<file path="src/rtl/calc_pkg.sv">
// Shared constants for the 4-bit calculator: entry-stage encoding, operand/opcode widths, opcode decode values.
package calc_pkg;

  localparam int OPND_W = 4;
  localparam int OPC_W  = 3;

  localparam logic [1:0] GET_A  = 2'd0;
  localparam logic [1:0] GET_B  = 2'd1;
  localparam logic [1:0] GET_OP = 2'd2;
  localparam logic [1:0] ISSUE  = 2'd3;

  typedef enum logic [1:0] {
    ST_GET_A  = GET_A,
    ST_GET_B  = GET_B,
    ST_GET_OP = GET_OP,
    ST_ISSUE  = ISSUE
  } stage_e;

  // ABS_A/ABS_B ignore bit 0; the values below are the bit-0-clear forms
  localparam logic [OPC_W-1:0] OPC_ADD     = 3'b000;
  localparam logic [OPC_W-1:0] OPC_ADD_ALT = 3'b100;
  localparam logic [OPC_W-1:0] OPC_A_SUB_B = 3'b001;
  localparam logic [OPC_W-1:0] OPC_B_SUB_A = 3'b101;
  localparam logic [OPC_W-1:0] OPC_ABS_A   = 3'b110;
  localparam logic [OPC_W-1:0] OPC_ABS_B   = 3'b010;

endpackage

</file>
<file path="src/rtl/key_debounce.sv">
// Pushbutton conditioner: 2-flop sync, stability counter, one-cycle pulse on debounced press.
// Latency raw press -> press pulse = 2 + DEBOUNCE_CYCLES cycles; no backpressure.
module key_debounce #(
  parameter int DEBOUNCE_CYCLES = 50000,
  parameter int CNT_W           = 16
) (
  input  logic clk,
  input  logic rst_n,
  input  logic key_n,
  output logic press
);

  localparam logic [CNT_W-1:0] LAST = CNT_W'(DEBOUNCE_CYCLES - 1);

  // Carried in pressed-high polarity so the all-zero reset state means released
  logic             sync1, sync2;
  logic             level;
  logic [CNT_W-1:0] cnt;

  always_ff @(posedge clk or negedge rst_n) begin
    if (!rst_n) begin
      sync1 <= 1'b0;
      sync2 <= 1'b0;
      level <= 1'b0;
      cnt   <= '0;
      press <= 1'b0;
    end else begin
      sync1 <= ~key_n;
      sync2 <= sync1;
      press <= 1'b0;
      if (sync2 != level) begin
        if (cnt == LAST) begin
          level <= sync2;
          cnt   <= '0;
          press <= sync2;
        end else begin
          cnt <= cnt + 1'b1;
        end
      end else begin
        cnt <= '0;
      end
    end
  end

endmodule

</file>
<file path="src/rtl/calc_entry_sequencer.sv">
// Sequential A/B/opcode entry from switches, issued to the calculator on valid/ready; op_valid held until accepted.
// Press pulse -> register update 1 cycle. CALC_ENTRY_REISSUE_EN adds KEY[2] repeat-last-operation.
module calc_entry_sequencer
  import calc_pkg::*;
#(
  parameter int DEBOUNCE_CYCLES = 50000,
  parameter int CNT_W           = 16
) (
  input  logic              CLOCK_50,
  input  logic              RESET_N,
  input  logic [2:0]        KEY,
  input  logic [7:0]        SW,
  output logic [OPND_W-1:0] A,
  output logic [OPND_W-1:0] B,
  output logic [OPC_W-1:0]  OP,
  output logic              op_valid,
  input  logic              op_ready,
  output logic [1:0]        stage
);

  logic enter_p, clear_p, reissue_p;

  key_debounce #(.DEBOUNCE_CYCLES(DEBOUNCE_CYCLES), .CNT_W(CNT_W)) u_db_enter (
    .clk   (CLOCK_50),
    .rst_n (RESET_N),
    .key_n (KEY[0]),
    .press (enter_p)
  );

  key_debounce #(.DEBOUNCE_CYCLES(DEBOUNCE_CYCLES), .CNT_W(CNT_W)) u_db_clear (
    .clk   (CLOCK_50),
    .rst_n (RESET_N),
    .key_n (KEY[1]),
    .press (clear_p)
  );

`ifdef CALC_ENTRY_REISSUE_EN
  key_debounce #(.DEBOUNCE_CYCLES(DEBOUNCE_CYCLES), .CNT_W(CNT_W)) u_db_reissue (
    .clk   (CLOCK_50),
    .rst_n (RESET_N),
    .key_n (KEY[2]),
    .press (reissue_p)
  );
`else
  logic unused_reissue_key;
  assign unused_reissue_key = KEY[2];
  assign reissue_p          = 1'b0;
`endif

  stage_e            state_q, state_n;
  logic [OPND_W-1:0] a_q, a_n, b_q, b_n;
  logic [OPC_W-1:0]  op_q, op_n;
  logic              vld_q, vld_n;

  always_ff @(posedge CLOCK_50 or negedge RESET_N) begin
    if (!RESET_N) begin
      state_q <= ST_GET_A;
      a_q     <= '0;
      b_q     <= '0;
      op_q    <= '0;
      vld_q   <= 1'b0;
    end else begin
      state_q <= state_n;
      a_q     <= a_n;
      b_q     <= b_n;
      op_q    <= op_n;
      vld_q   <= vld_n;
    end
  end

  // Clear has priority over enter; ISSUE ignores both so a valid is never withdrawn
  always_comb begin
    state_n = state_q;
    a_n     = a_q;
    b_n     = b_q;
    op_n    = op_q;
    vld_n   = vld_q;
    case (state_q)
      ST_GET_A: begin
        if (clear_p) begin
          state_n = ST_GET_A;
        end else if (enter_p) begin
          a_n     = SW[7:4];
          state_n = ST_GET_B;
        end else if (reissue_p) begin
          vld_n   = 1'b1;
          state_n = ST_ISSUE;
        end
      end
      ST_GET_B: begin
        if (clear_p) begin
          state_n = ST_GET_A;
        end else if (enter_p) begin
          b_n     = SW[3:0];
          state_n = ST_GET_OP;
        end
      end
      ST_GET_OP: begin
        if (clear_p) begin
          state_n = ST_GET_A;
        end else if (enter_p) begin
          op_n    = SW[2:0];
          vld_n   = 1'b1;
          state_n = ST_ISSUE;
        end
      end
      ST_ISSUE: begin
        if (vld_q && op_ready) begin
          vld_n   = 1'b0;
          state_n = ST_GET_A;
        end
      end
      default: state_n = ST_GET_A;
    endcase
  end

  assign A        = a_q;
  assign B        = b_q;
  assign OP       = op_q;
  assign op_valid = vld_q;
  assign stage    = state_q;

endmodule

</file>
<file path="config.mk">
export PLATFORM = asap7
export DESIGN_NAME = calc_entry_sequencer
export DESIGN_NICKNAME = d
export VERILOG_FILES = /design/src/rtl/calc_pkg.sv /design/src/rtl/key_debounce.sv /design/src/rtl/calc_entry_sequencer.sv
export SDC_FILE = /design/constraint.sdc
export NUM_CORES = 1
export LEC_CHECK = 0
export ABC_AREA = 1
export BUFFER_PORTS_ARGS = -buffer_cell BUFx2_ASAP7_75t_R
export CAP_MARGIN = 20
export CORE_MARGIN = 1
export CORE_UTILIZATION = 34
export CORNER = WC
export CTS_CLUSTER_DIAMETER = 25
export DETAILED_ROUTE_END_ITERATION = 10
export PLACE_DENSITY = 0.59
export REMOVE_ABC_BUFFERS = 1
export SYNTH_ARGS = -nofsm -noshare
export SYNTH_HDL_FRONTEND = slang
export SYNTH_SLANG_ARGS = --single-unit
export TNS_END_PERCENT = 20
</file>
<file path="constraint.sdc">
# times in ps, capacitances in fF
create_clock -name CLOCK_50 -period 380 [get_ports CLOCK_50]
set_input_delay 76 -clock CLOCK_50 [delete_from_list [all_inputs] [get_ports CLOCK_50]]
set_output_delay 76 -clock CLOCK_50 [all_outputs]
set_load 1 [all_outputs]
</file>
==> run summary, run 1 <==
status = finished, final reports clean
Slew headroom = 54.8%
worst path bufs/invs = 2
Synth async-reset ratio = 100%
Setup TNS = 0 ps
Routed WL = 722 microns
synth top area cells = DFFASRHQNx1, NOR2x1, NAND2x1
Crit path arrival time = 289 ps
Die Area = 188 sq um
warnings from Yosys = 1
top-area cell type share of the netlist area = 43.9%
fin crit period = 365 ps
top_reg_cell synth = DFFASRHQNx1
Cells after Synth = 351
via count = 2,914
I/O Buffers = 26
GRT overflow = 0
Cell Pwr Density = 3080 nW/um^2
IO Count = 28
antenna cells = 0
final core occ = 40.5%
gr usage total = 4.93%
syn_area_per_cell = 0.133 sq um
synthesis-stage register bit count = 54
detailed-route vias per instance = 5.47
Seq/Total Area, Yosys = 43.9%
initial cell density of the core = 34.5%
leakage power = 522 nW
Slew @ Worst Pin = 144 ps
die width = 13.7 microns
Core Region = 135 sq um
dpl cell area = 53.7 sq um
floorplan row count = 43
period utilization = 95.9%
GPL Wtd Cong = 0.510
fmax = 2740 MHz
Worst Setup SP = stage[0]$_DFFE_PN0P_
number of global-route vias before repair = 2,791
clock-pin slew of the registers on the worst-case setup and hold paths = 47 ps
Design Area, Final = 54.9 sq um
worst hold path class = in2reg
Total Power = 0.169 mW
die height = 13.7 microns
worst setup path class = reg2out
synth cell count leaders = NOR2x1, INVx1, DFFASRHQNx1
Nets = 460
Bufs on Longest Clock Path = 2
cells along the critical path = INVx1, BUFx2
Top delay family on crit path = flip-flops
HP Start = KEY[1]
Max IR drop VDD = 1.36 mV
hpwl dp = 555 microns
CTS tree = built
ANT nets after route = 0
Synth area leader = DFFASRHQNx1
final setup violation count = 0
area delta synth->final = 17.5%
Clock Latency Late Sink = 87 ps
max-cap violations = 0
Worst Setup Start Kind = flop
setup bufs post-CTS = 0
TritonCTS Buffers = 5
Max stage delay on crit path = 126 ps
Max H-tree Level = 2
clock skew = 6.28 ps
TritonRoute pass-1 iters = 4
# DRC = 0
Critical Path Sink Type = output pin
count leader, synth = NOR2x1
largest net degree at the start of global routing = 30
global-route wire length before repair = 1250 microns
WHS = 10.0 ps
CTS root buf = BUFx4
CTS sink count = 54
startpoint of the worst-slack reg-to-reg timing path = u_db_clear.cnt[8]$_DFF_PN0_
wire length per cell = 1.35 microns
slowest CP cell = DFFASRHQNx1
Final Slew Violations = 0
fraction of layout cells with a size suffix above 1 = 18.8%
Worst Path Required = 304 ps
Hold Vio Cnt, Final = 0
RSZ-0062 raised after global routing = no
synthesized area = 46.7 sq um
Critical Path Fanout Max = 5
post-synth cell types = 23
DRT iter0 DRCs = 45
==> path summary, 6_finish.rpt <==
| check | to | slack [ps] | depth (start not counted) |
|---|---|---|---|
| max in group asynchronous | u_db_enter.sync1$_DFF_PN0_ | 249 | 3 |
| worst min register to register | u_db_clear.sync2$_DFF_PN0_ | 68 | 1 |
| worst max-delay path | stage[0] | 15 | 2 |
| worst max register to register | u_db_clear.cnt[14]$_DFF_PN0_ | 21 | 6 |
| worst min-delay path | u_db_clear.sync1$_DFF_PN0_ | 10 | 3 |
| min in group asynchronous | B[1]$_DFFE_PN0P_ | 12 | 2 |
==> kinds of logic after synthesis <==
family / after synthesis / share of synthesized area (%)
AND/OR/NAND/NOR: 169 / 34.9
XOR/XNOR: 8 / 2.75
AO/OA/AOI/OAI: 50 / 11.2
buffers and inverters: 69 / 7.28
flip-flops: 54 / 43.9
other: 1 / 0.0937
==> cell type report <==
cell class	count	area [sq um]
repair buffers	39	2.92
well taps	86	2.51
multi-input cells	227	22.8
clock buffers	6	0.714
flip-flops and latches	54	20.5
tie cells	54	2.36
inverters	65	2.93
clock inverters	2	0.190
fillers	698	80.6
==> flip-flops by register name (all words and copies together) (netlist names) <==
| register | cells |
|---|---|
| u_db_clear.level | 1 |
| stage | 2 |
| OP | 3 |
| u_db_clear.press | 1 |
| A | 4 |
| B | 4 |
| u_db_enter.sync1 | 1 |
| u_db_clear.sync1 | 1 |
| u_db_enter.cnt | 16 |
| u_db_enter.press | 1 |
| op_valid | 1 |
| u_db_enter.level | 1 |
| u_db_clear.cnt | 16 |
| u_db_clear.sync2 | 1 |
| u_db_enter.sync2 | 1 |
==> report_power, final <==
group | internal, mW | switching, mW | leakage, nW
clock network | 0.0299 | 0.0431 | 15.7
registers | 0.0779 | 0.00168 | 104
logic | 0.00498 | 0.0109 | 402
total | 0.113 | 0.0557 | 522
==> cell usage in the layout (no fill, tap or decap), types with 2 or more instances in the layout <==
| cell | count |
|---|---|
| DFFASRHQNx1 | 54 |
| XNOR2x2 | 4 |
| XOR2x2 | 4 |
| AO21x1 | 21 |
| BUFx4 | 5 |
| INVx2 | 6 |
| AND2x2 | 8 |
| NOR2x2 | 9 |
| AND3x1 | 14 |
| OR3x1 | 2 |
| NOR2x1 | 71 |
| BUFx2 | 38 |
| AOI21x1 | 15 |
| NAND2x1 | 50 |
| OAI21x1 | 13 |
| AND2x4 | 2 |
| INVx1 | 59 |
| TIEHIx1 | 54 |
| NAND3x1 | 8 |
| NAND2x2 | 3 |
==> layer usage <==
metal / track usage (%) / vias to the layer above / wire, microns
M1: - / 1195 / -
M2: 11.5 / 1640 / 326
M3: 9.88 / 66 / 352
M4: 1.10 / 13 / 26
M5: 1.56 / 0 / 16
M6: 0 / 0 / 0
M7: 0 / - / 0
==> stage by stage <==
step / setup slack, ps / cells
final: 15.5 / 533
after global routing: 0.628 / 533
after CTS: 13.8 / 533
after detailed placement: 24.1 / 522
after global placement: 29.8 / 522
after floorplan: 48.8 / 400
==> worst reg2reg max path, stage delays in order, from the launching register on <==
cell and delay (ps):
DFFASRHQNx1 121, NOR2x1 49, NAND2x1 50, NOR2x1 46, INVx1 24, OAI21x1 18, AOI21x1 19
==> timing repair <==
action,4_1_cts,5_1_grt
endpoints found under the hold margin,15,0
resized for setup,0,0
hold buffers,3,0
setup endpoints to repair,0,0
Power figures use the tool's default switching activity.
==> inputs of run 2 (changes only) <==
--- a/config.mk
+++ b/config.mk
@@ -17,5 +17,7 @@
 export REMOVE_ABC_BUFFERS = 1
 export SYNTH_ARGS = -nofsm -noshare
 export SYNTH_HDL_FRONTEND = slang
+export SYNTH_HIERARCHICAL = 1
+export SYNTH_MINIMUM_KEEP_SIZE = 0
 export SYNTH_SLANG_ARGS = --single-unit
 export TNS_END_PERCENT = 20
==> run 2 against run 1 <==
- power rose by 19%
- sequential share of layout area fell by 0.91 points
- first-iteration DRC count rose by 31%
- register-to-register slack barely moved
- core utilization rose by 0.26 points
- flip-flop and latch count did not move
- wire length rose by 1.2%
- cell count rose by 1.9%
- combinational power rose by 110%
- largest cell class unchanged
==> run summary, run 2 <==
FF-to-FF path depth = 6
top flop regs = u_db_clear/cnt: 16 flops, u_db_enter/cnt: 16 flops
post-synth cell types = 24
slowest CP cell = DFFASRHQNx1
Place WS = 25.8 ps
detailed-route vias per instance = 5.38
Setup TNS = 0 ps
footprint of the multi-input gates = 23.1 sq um
cells along the critical path = NOR2x1, NAND2x1, NOR2x1, INVx1, OAI21x1, AOI21x1
Cells after Synth = 361
period utilization = 94.7%
TritonRoute pass-1 iters = 3
syn_area_per_cell = 0.134 sq um
# DRC = 0
M3 wire length = 356 microns
synth top area cells = DFFASRHQNx1, NOR2x1, NAND2x1
Hold Crit Depth = 3
Crit path arrival time = 411 ps
largest net degree at the start of global routing = 55
Synth async-reset ratio = 100%
area delta synth->final = 16.0%
synthesized area = 48.5 sq um
fmax = 2780 MHz
wire length per cell = 1.35 microns
Max stage delay on crit path = 121 ps
Critical Path Sink Type = flop
reg2reg end = u_db_clear/cnt[14]$_DFF_PN0_
most frequent cells in the layout = NOR2x1, INVx1, DFFASRHQNx1, TIEHIx1, NAND2x1
RSZ-0062 raised after global routing = no
Slew headroom = 49.5%
Die Area = 194 sq um
Seq/Total Area, Yosys = 42.2%
ANT nets after route = 0
crit-path most repeated cell = NOR2x1
CTS root buf = BUFx4
die height = 13.9 microns
final core occ = 40.8%
Nets = 470
Worst Setup SP = u_db_clear/cnt[7]$_DFF_PN0_
global-route wire length before repair = 1260 microns
Hold Vio Cnt, Final = 0
fraction of layout cells with a size suffix above 1 = 22.5%
count leader, synth = NOR2x1
top-area cell type share of the netlist area = 42.2%
Worst Setup Start Kind = flop
warnings from Yosys = 34
Critical Path Fanout Max = 4
CTS tree = built
max-cap violations = 0
initial cell density of the core = 35.1%
I/O Buffers = 26
status = finished, final reports clean
fillcell total = 730
Synth area leader = DFFASRHQNx1
gr usage total = 4.90%
hpwl dp = 548 microns
Clock Latency Late Sink = 85 ps
die width = 13.9 microns
synth cell count leaders = NOR2x1, INVx1, DFFASRHQNx1
GRT overflow = 0
DRT iter0 DRCs = 59
Slew @ Worst Pin = 162 ps
HP Start = KEY[0]
Cell Pwr Density = 3590 nW/um^2
Core Region = 138 sq um
commonest non-fill, non-tap cell in the layout = NOR2x1
Bufs on Longest Clock Path = 2
clock skew = 6.59 ps
Final Slew Violations = 0
TritonCTS Buffers = 5
synthesis-stage register bit count = 54
Hold Path End = u_db_enter/sync1$_DFF_PN0_
number of global-route vias before repair = 2,856
leakage power = 522 nW
Max H-tree Level = 2
final setup violation count = 0
Max IR drop VDD = 1.34 mV
reg-to-reg setup timing slack = 20 ps
Worst Path Required = 431 ps
wire length on M2 = 327 microns
clock-pin slew of the registers on the worst-case setup and hold paths = 44 ps
fin crit period = 360 ps
Routed WL = 731 microns
startpoint of the worst-slack reg-to-reg timing path = u_db_clear/cnt[7]$_DFF_PN0_
final worst slack = 20.3 ps
CTS sink count = 54
IO Count = 28
floorplan row count = 43
DR WL M4 = 33 microns
register area = 20.5 sq um
top_reg_cell synth = DFFASRHQNx1
via count = 2,923
worst setup path class = reg2reg
GPL Wtd Cong = 0.526
antenna cells = 0
worst hold path class = in2reg
[run 2: cell count changes after synthesis, sizes merged, moves of 4 or more]
cell / before / now
AND2: 10 / 4
NOR2: 80 / 76
AO21: 21 / 14
NAND2: 53 / 58
INV: 65 / 77
[run 2: critical path, delay by kind of cell, from the launching register on]
kind	cells	cell delay (ps)
and+or+nand+nor	3	144
DFF	1	121
AOI/OAI and AO/OA	2	36
buffers and inverters	1	23
[run 2: cell type report]
| class | count | share of cell area, % |
|---|---|---|
| Multi-Input combinational cell | 222 | 41.0 |
| Sequential cell | 54 | 36.4 |
| Inverter | 77 | 6.66 |
| Timing Repair Buffer | 42 | 5.55 |
| Tap cell | 86 | 4.46 |
| Tie cell | 54 | 4.20 |
| Clock buffer | 8 | 1.71 |
[run 2: report_power, final]
part	leakage [nW]	internal, mW	switching, mW	total [mW]
clock	16.7	0.0362	0.0398	0.0760
sequential	117	0.0887	0.00298	0.0918
combinational	389	0.0111	0.0225	0.0340
[run 2: metrics by stage]
step / std cells / cell area [sq um] / total power [mW] / hold slack, ps
finish: 543 / 56.2 / 0.202 / 12.9
global route: 543 / 56.2 / 0.211 / 6.86
CTS: 541 / 56.1 / 0.204 / 9.48
detailed placement: 531 / 55.0 / 0.127 / 69.6
global placement: 531 / 55.0 / 0.127 / 69.4
floorplan: 407 / 49.6 / 0.119 / 47.8
[run 2: how the worst max path moves through the flow]
stage / to / cells past startpoint
2_1_floorplan: u_db_clear/cnt[8]$_DFF_PN0_ / 5
3_3_place_gp: u_db_clear/cnt[15]$_DFF_PN0_ / 6
3_5_place_dp: u_db_clear/cnt[8]$_DFF_PN0_ / 6
4_1_cts: stage[1] / 2
5_1_grt: u_db_clear/cnt[14]$_DFF_PN0_ / 6
6_report: u_db_clear/cnt[14]$_DFF_PN0_ / 6
[run 2: cell families after synthesis]
family	count (synthesis)	synth area share [%]
other	3	0.271
buffers and inverters	82	9.95
flip-flops	54	42.2
AO/OA/AOI/OAI	51	11.4
XOR/XNOR	8	2.65
AND/OR/NAND/NOR	163	33.5
[run 2: timing repair]
action / in CTS / in global routing
hold buffers: 2 / 0
setup buffers: 0 / 2
gates resized for setup: 0 / 1
endpoints found under the setup margin: 0 / 2
hold endpoints to repair: 2 / 0
[run 2: metal layers]
layer | GRT usage [%] | part of all wire, % | vias up
M7 | 0 | 0 | -
M6 | 0 | 0 | 0
M5 | 1.37 | 1.9 | 0
M4 | 1.15 | 4.5 | 13
M3 | 9.88 | 49 | 73
M2 | 11.5 | 45 | 1627
M1 | - | - | 1210
==> inputs of run 3 (changes only) <==
--- a/config.mk
+++ b/config.mk
@@ -9,11 +9,11 @@
 export BUFFER_PORTS_ARGS = -buffer_cell BUFx2_ASAP7_75t_R
 export CAP_MARGIN = 20
 export CORE_MARGIN = 1
-export CORE_UTILIZATION = 34
+export CORE_UTILIZATION = 30
 export CORNER = WC
 export CTS_CLUSTER_DIAMETER = 25
 export DETAILED_ROUTE_END_ITERATION = 10
-export PLACE_DENSITY = 0.59
+export PLACE_DENSITY = 0.55
 export REMOVE_ABC_BUFFERS = 1
 export SYNTH_ARGS = -nofsm -noshare
 export SYNTH_HDL_FRONTEND = slang
==> run 3 against run 2 <==
- combinational power is 6.2% higher
- sequential share of layout area down 0.28 points
- clock skew fell by 0.73 ps
- flip-flop and latch count stayed put
- wire length is 0.82% higher
- clock power increased by 1%
==> run summary, run 3 (same netlist as run 2, synthesis figures left out) <==
NetSw = 0.0664 mW
Critical Path Fanout Max = 4
M3 wire length = 335 microns
P_int = 0.138 mW
worst path bufs/invs = 3
wire length on M2 = 334 microns
Final Slew Violations = 0
# DRC = 0
Slew @ Worst Pin = 135 ps
Non-Filler Instances = 550
period utilization = 97.0%
Clock Latency Late Sink = 87 ps
detailed-route vias per instance = 5.23
dpl cell area = 55.2 sq um
Worst Setup Start Kind = flop
fraction of layout cells with a size suffix above 1 = 22.7%
fin crit period = 369 ps
ANT nets after route = 0
hpwl dp = 565 microns
IO Count = 28
GRT overflow = 0
max-cap violations = 0
DR WL M4 = 54 microns
Worst Path Required = 304 ps
final setup violation count = 0
die width = 14.7 microns
Setup TNS = 0 ps
fmax = 2710 MHz
Crit path arrival time = 293 ps
via count = 2,875
Cell Pwr Density = 3610 nW/um^2
Sw Share = 32.5%
Core Region = 157 sq um
Top delay family on crit path = flip-flops
CTS sink count = 54
most frequent cells in the layout = NOR2x1, INVx1, DFFASRHQNx1, TIEHIx1, NAND2x1
slowest CP cell = DFFASRHQNx1
GPL Wtd Cong = 0.538
gr usage total = 4.61%
initial cell density of the core = 30.9%
commonest non-fill, non-tap cell in the layout = NOR2x1
cells along the critical path = BUFx6f, INVx8, BUFx6f
Clock Power Share = 37.5%
top flop regs = u_db_clear/cnt: 16 flops, u_db_enter/cnt: 16 flops
die height = 14.7 microns
Routed WL = 737 microns
wire length per cell = 1.34 microns
worst setup path class = reg2out
register share of total power = 44.8%
top layer in use = M5
global-route wire length before repair = 1290 microns
leakage power = 528 nW
floorplan row count = 46
Critical Path Sink Type = output pin
worst hold path class = in2reg
I/O Buffers = 26
clock skew = 5.86 ps
dpl cells = 537
CTS root buf = BUFx4
largest net degree at the start of global routing = 32
Slew headroom = 57.9%
area delta synth->final = 16.9%
Bufs on Longest Clock Path = 2
Nets = 471
TritonRoute pass-1 iters = 4
CTS tree = built
DRT iter0 DRCs = 101
Total Power = 0.205 mW
final core occ = 36.1%
crit-path most repeated cell = BUFx6f
Max IR drop VDD = 1.19 mV
antenna cells = 0
Max stage delay on crit path = 121 ps
Max H-tree Level = 2
number of global-route vias before repair = 2,891
Design Area, Final = 56.7 sq um
clock-pin slew of the registers on the worst-case setup and hold paths = 43 ps
TritonCTS Buffers = 5
status = finished, final reports clean
Die Area = 216 sq um
Logic pwr share = 17.6%
RSZ-0062 raised after global routing = yes
Hold Vio Cnt, Final = 0
run 3: changes by cell type in the layout (fill, tap and decap cells not counted), sizes merged:
cell,before,now
BUF,50,51
run 3: power by group through the flow:
| stage | clock (mW) | sequential (mW) | combinational [mW] |
|---|---|---|---|
| final | 0.0768 | 0.0917 | 0.0361 |
| after global placement | 0 | 0.0962 | 0.0319 |
| after global routing | 0.0845 | 0.0918 | 0.0386 |
| after detailed placement | 0 | 0.0963 | 0.0321 |
| after floorplan | 0 | 0.0977 | 0.0210 |
| after CTS | 0.0801 | 0.0934 | 0.0326 |
run 3: through the flow:
stage	hold WS (ps)	worst slack (ps)
floorplan	47.8	41.7
CTS	5.60	0.723
global route	2.01	-3.59
global placement	69.8	25.3
finish	10.3	11.3
detailed placement	69.2	21.5
run 3: repair_timing:
item,CTS,global route
setup endpoints to repair,0,2
resized for setup,0,3
endpoints found under the hold margin,25,0
hold buffers,3,0
setup buffers,0,2
run 3: final cells by class:
type,instances,area [sq um]
fillers,788,100
repair buffers,43,3.38
flip-flops and latches,54,20.5
inverters,77,3.75
tie cells,54,2.36
well taps,92,2.68
multi-input cells,222,23.1
clock buffers,8,0.962
run 3: path summary, 6_finish.rpt:
kind | depth (start not counted) | startpoint | end | slack (ps)
worst max-delay path | 3 | stage[0]$_DFFE_PN0P_ | stage[0] | 11
worst min-delay path | 3 | KEY[1] | u_db_clear/sync1$_DFF_PN0_ | 10
worst max register to register | 5 | u_db_enter/cnt[4]$_DFF_PN0_ | u_db_enter/cnt[8]$_DFF_PN0_ | 21
worst min register to register | 1 | u_db_enter/sync1$_DFF_PN0_ | u_db_enter/sync2$_DFF_PN0_ | 69
max in group asynchronous | 3 | RESET_N | B[2]$_DFFE_PN0P_ | 248
min in group asynchronous | 2 | RESET_N | u_db_clear/cnt[4]$_DFF_PN0_ | 15
run 3: layer usage:
| metal | track usage, % | vias to the layer above |
|---|---|---|
| M1 | - | 1212 |
| M2 | 10.9 | 1580 |
| M3 | 8.68 | 75 |
| M4 | 1.76 | 8 |
| M5 | 1.25 | 0 |
| M6 | 0 | 0 |
| M7 | 0 | - |
run 3: worst register-to-register path, delay by kind of cell, from the launching register on:
family	cells	stage delay [ps]
flip-flops	1	140
XOR/XNOR	1	56
AND/OR/NAND/NOR	4	135
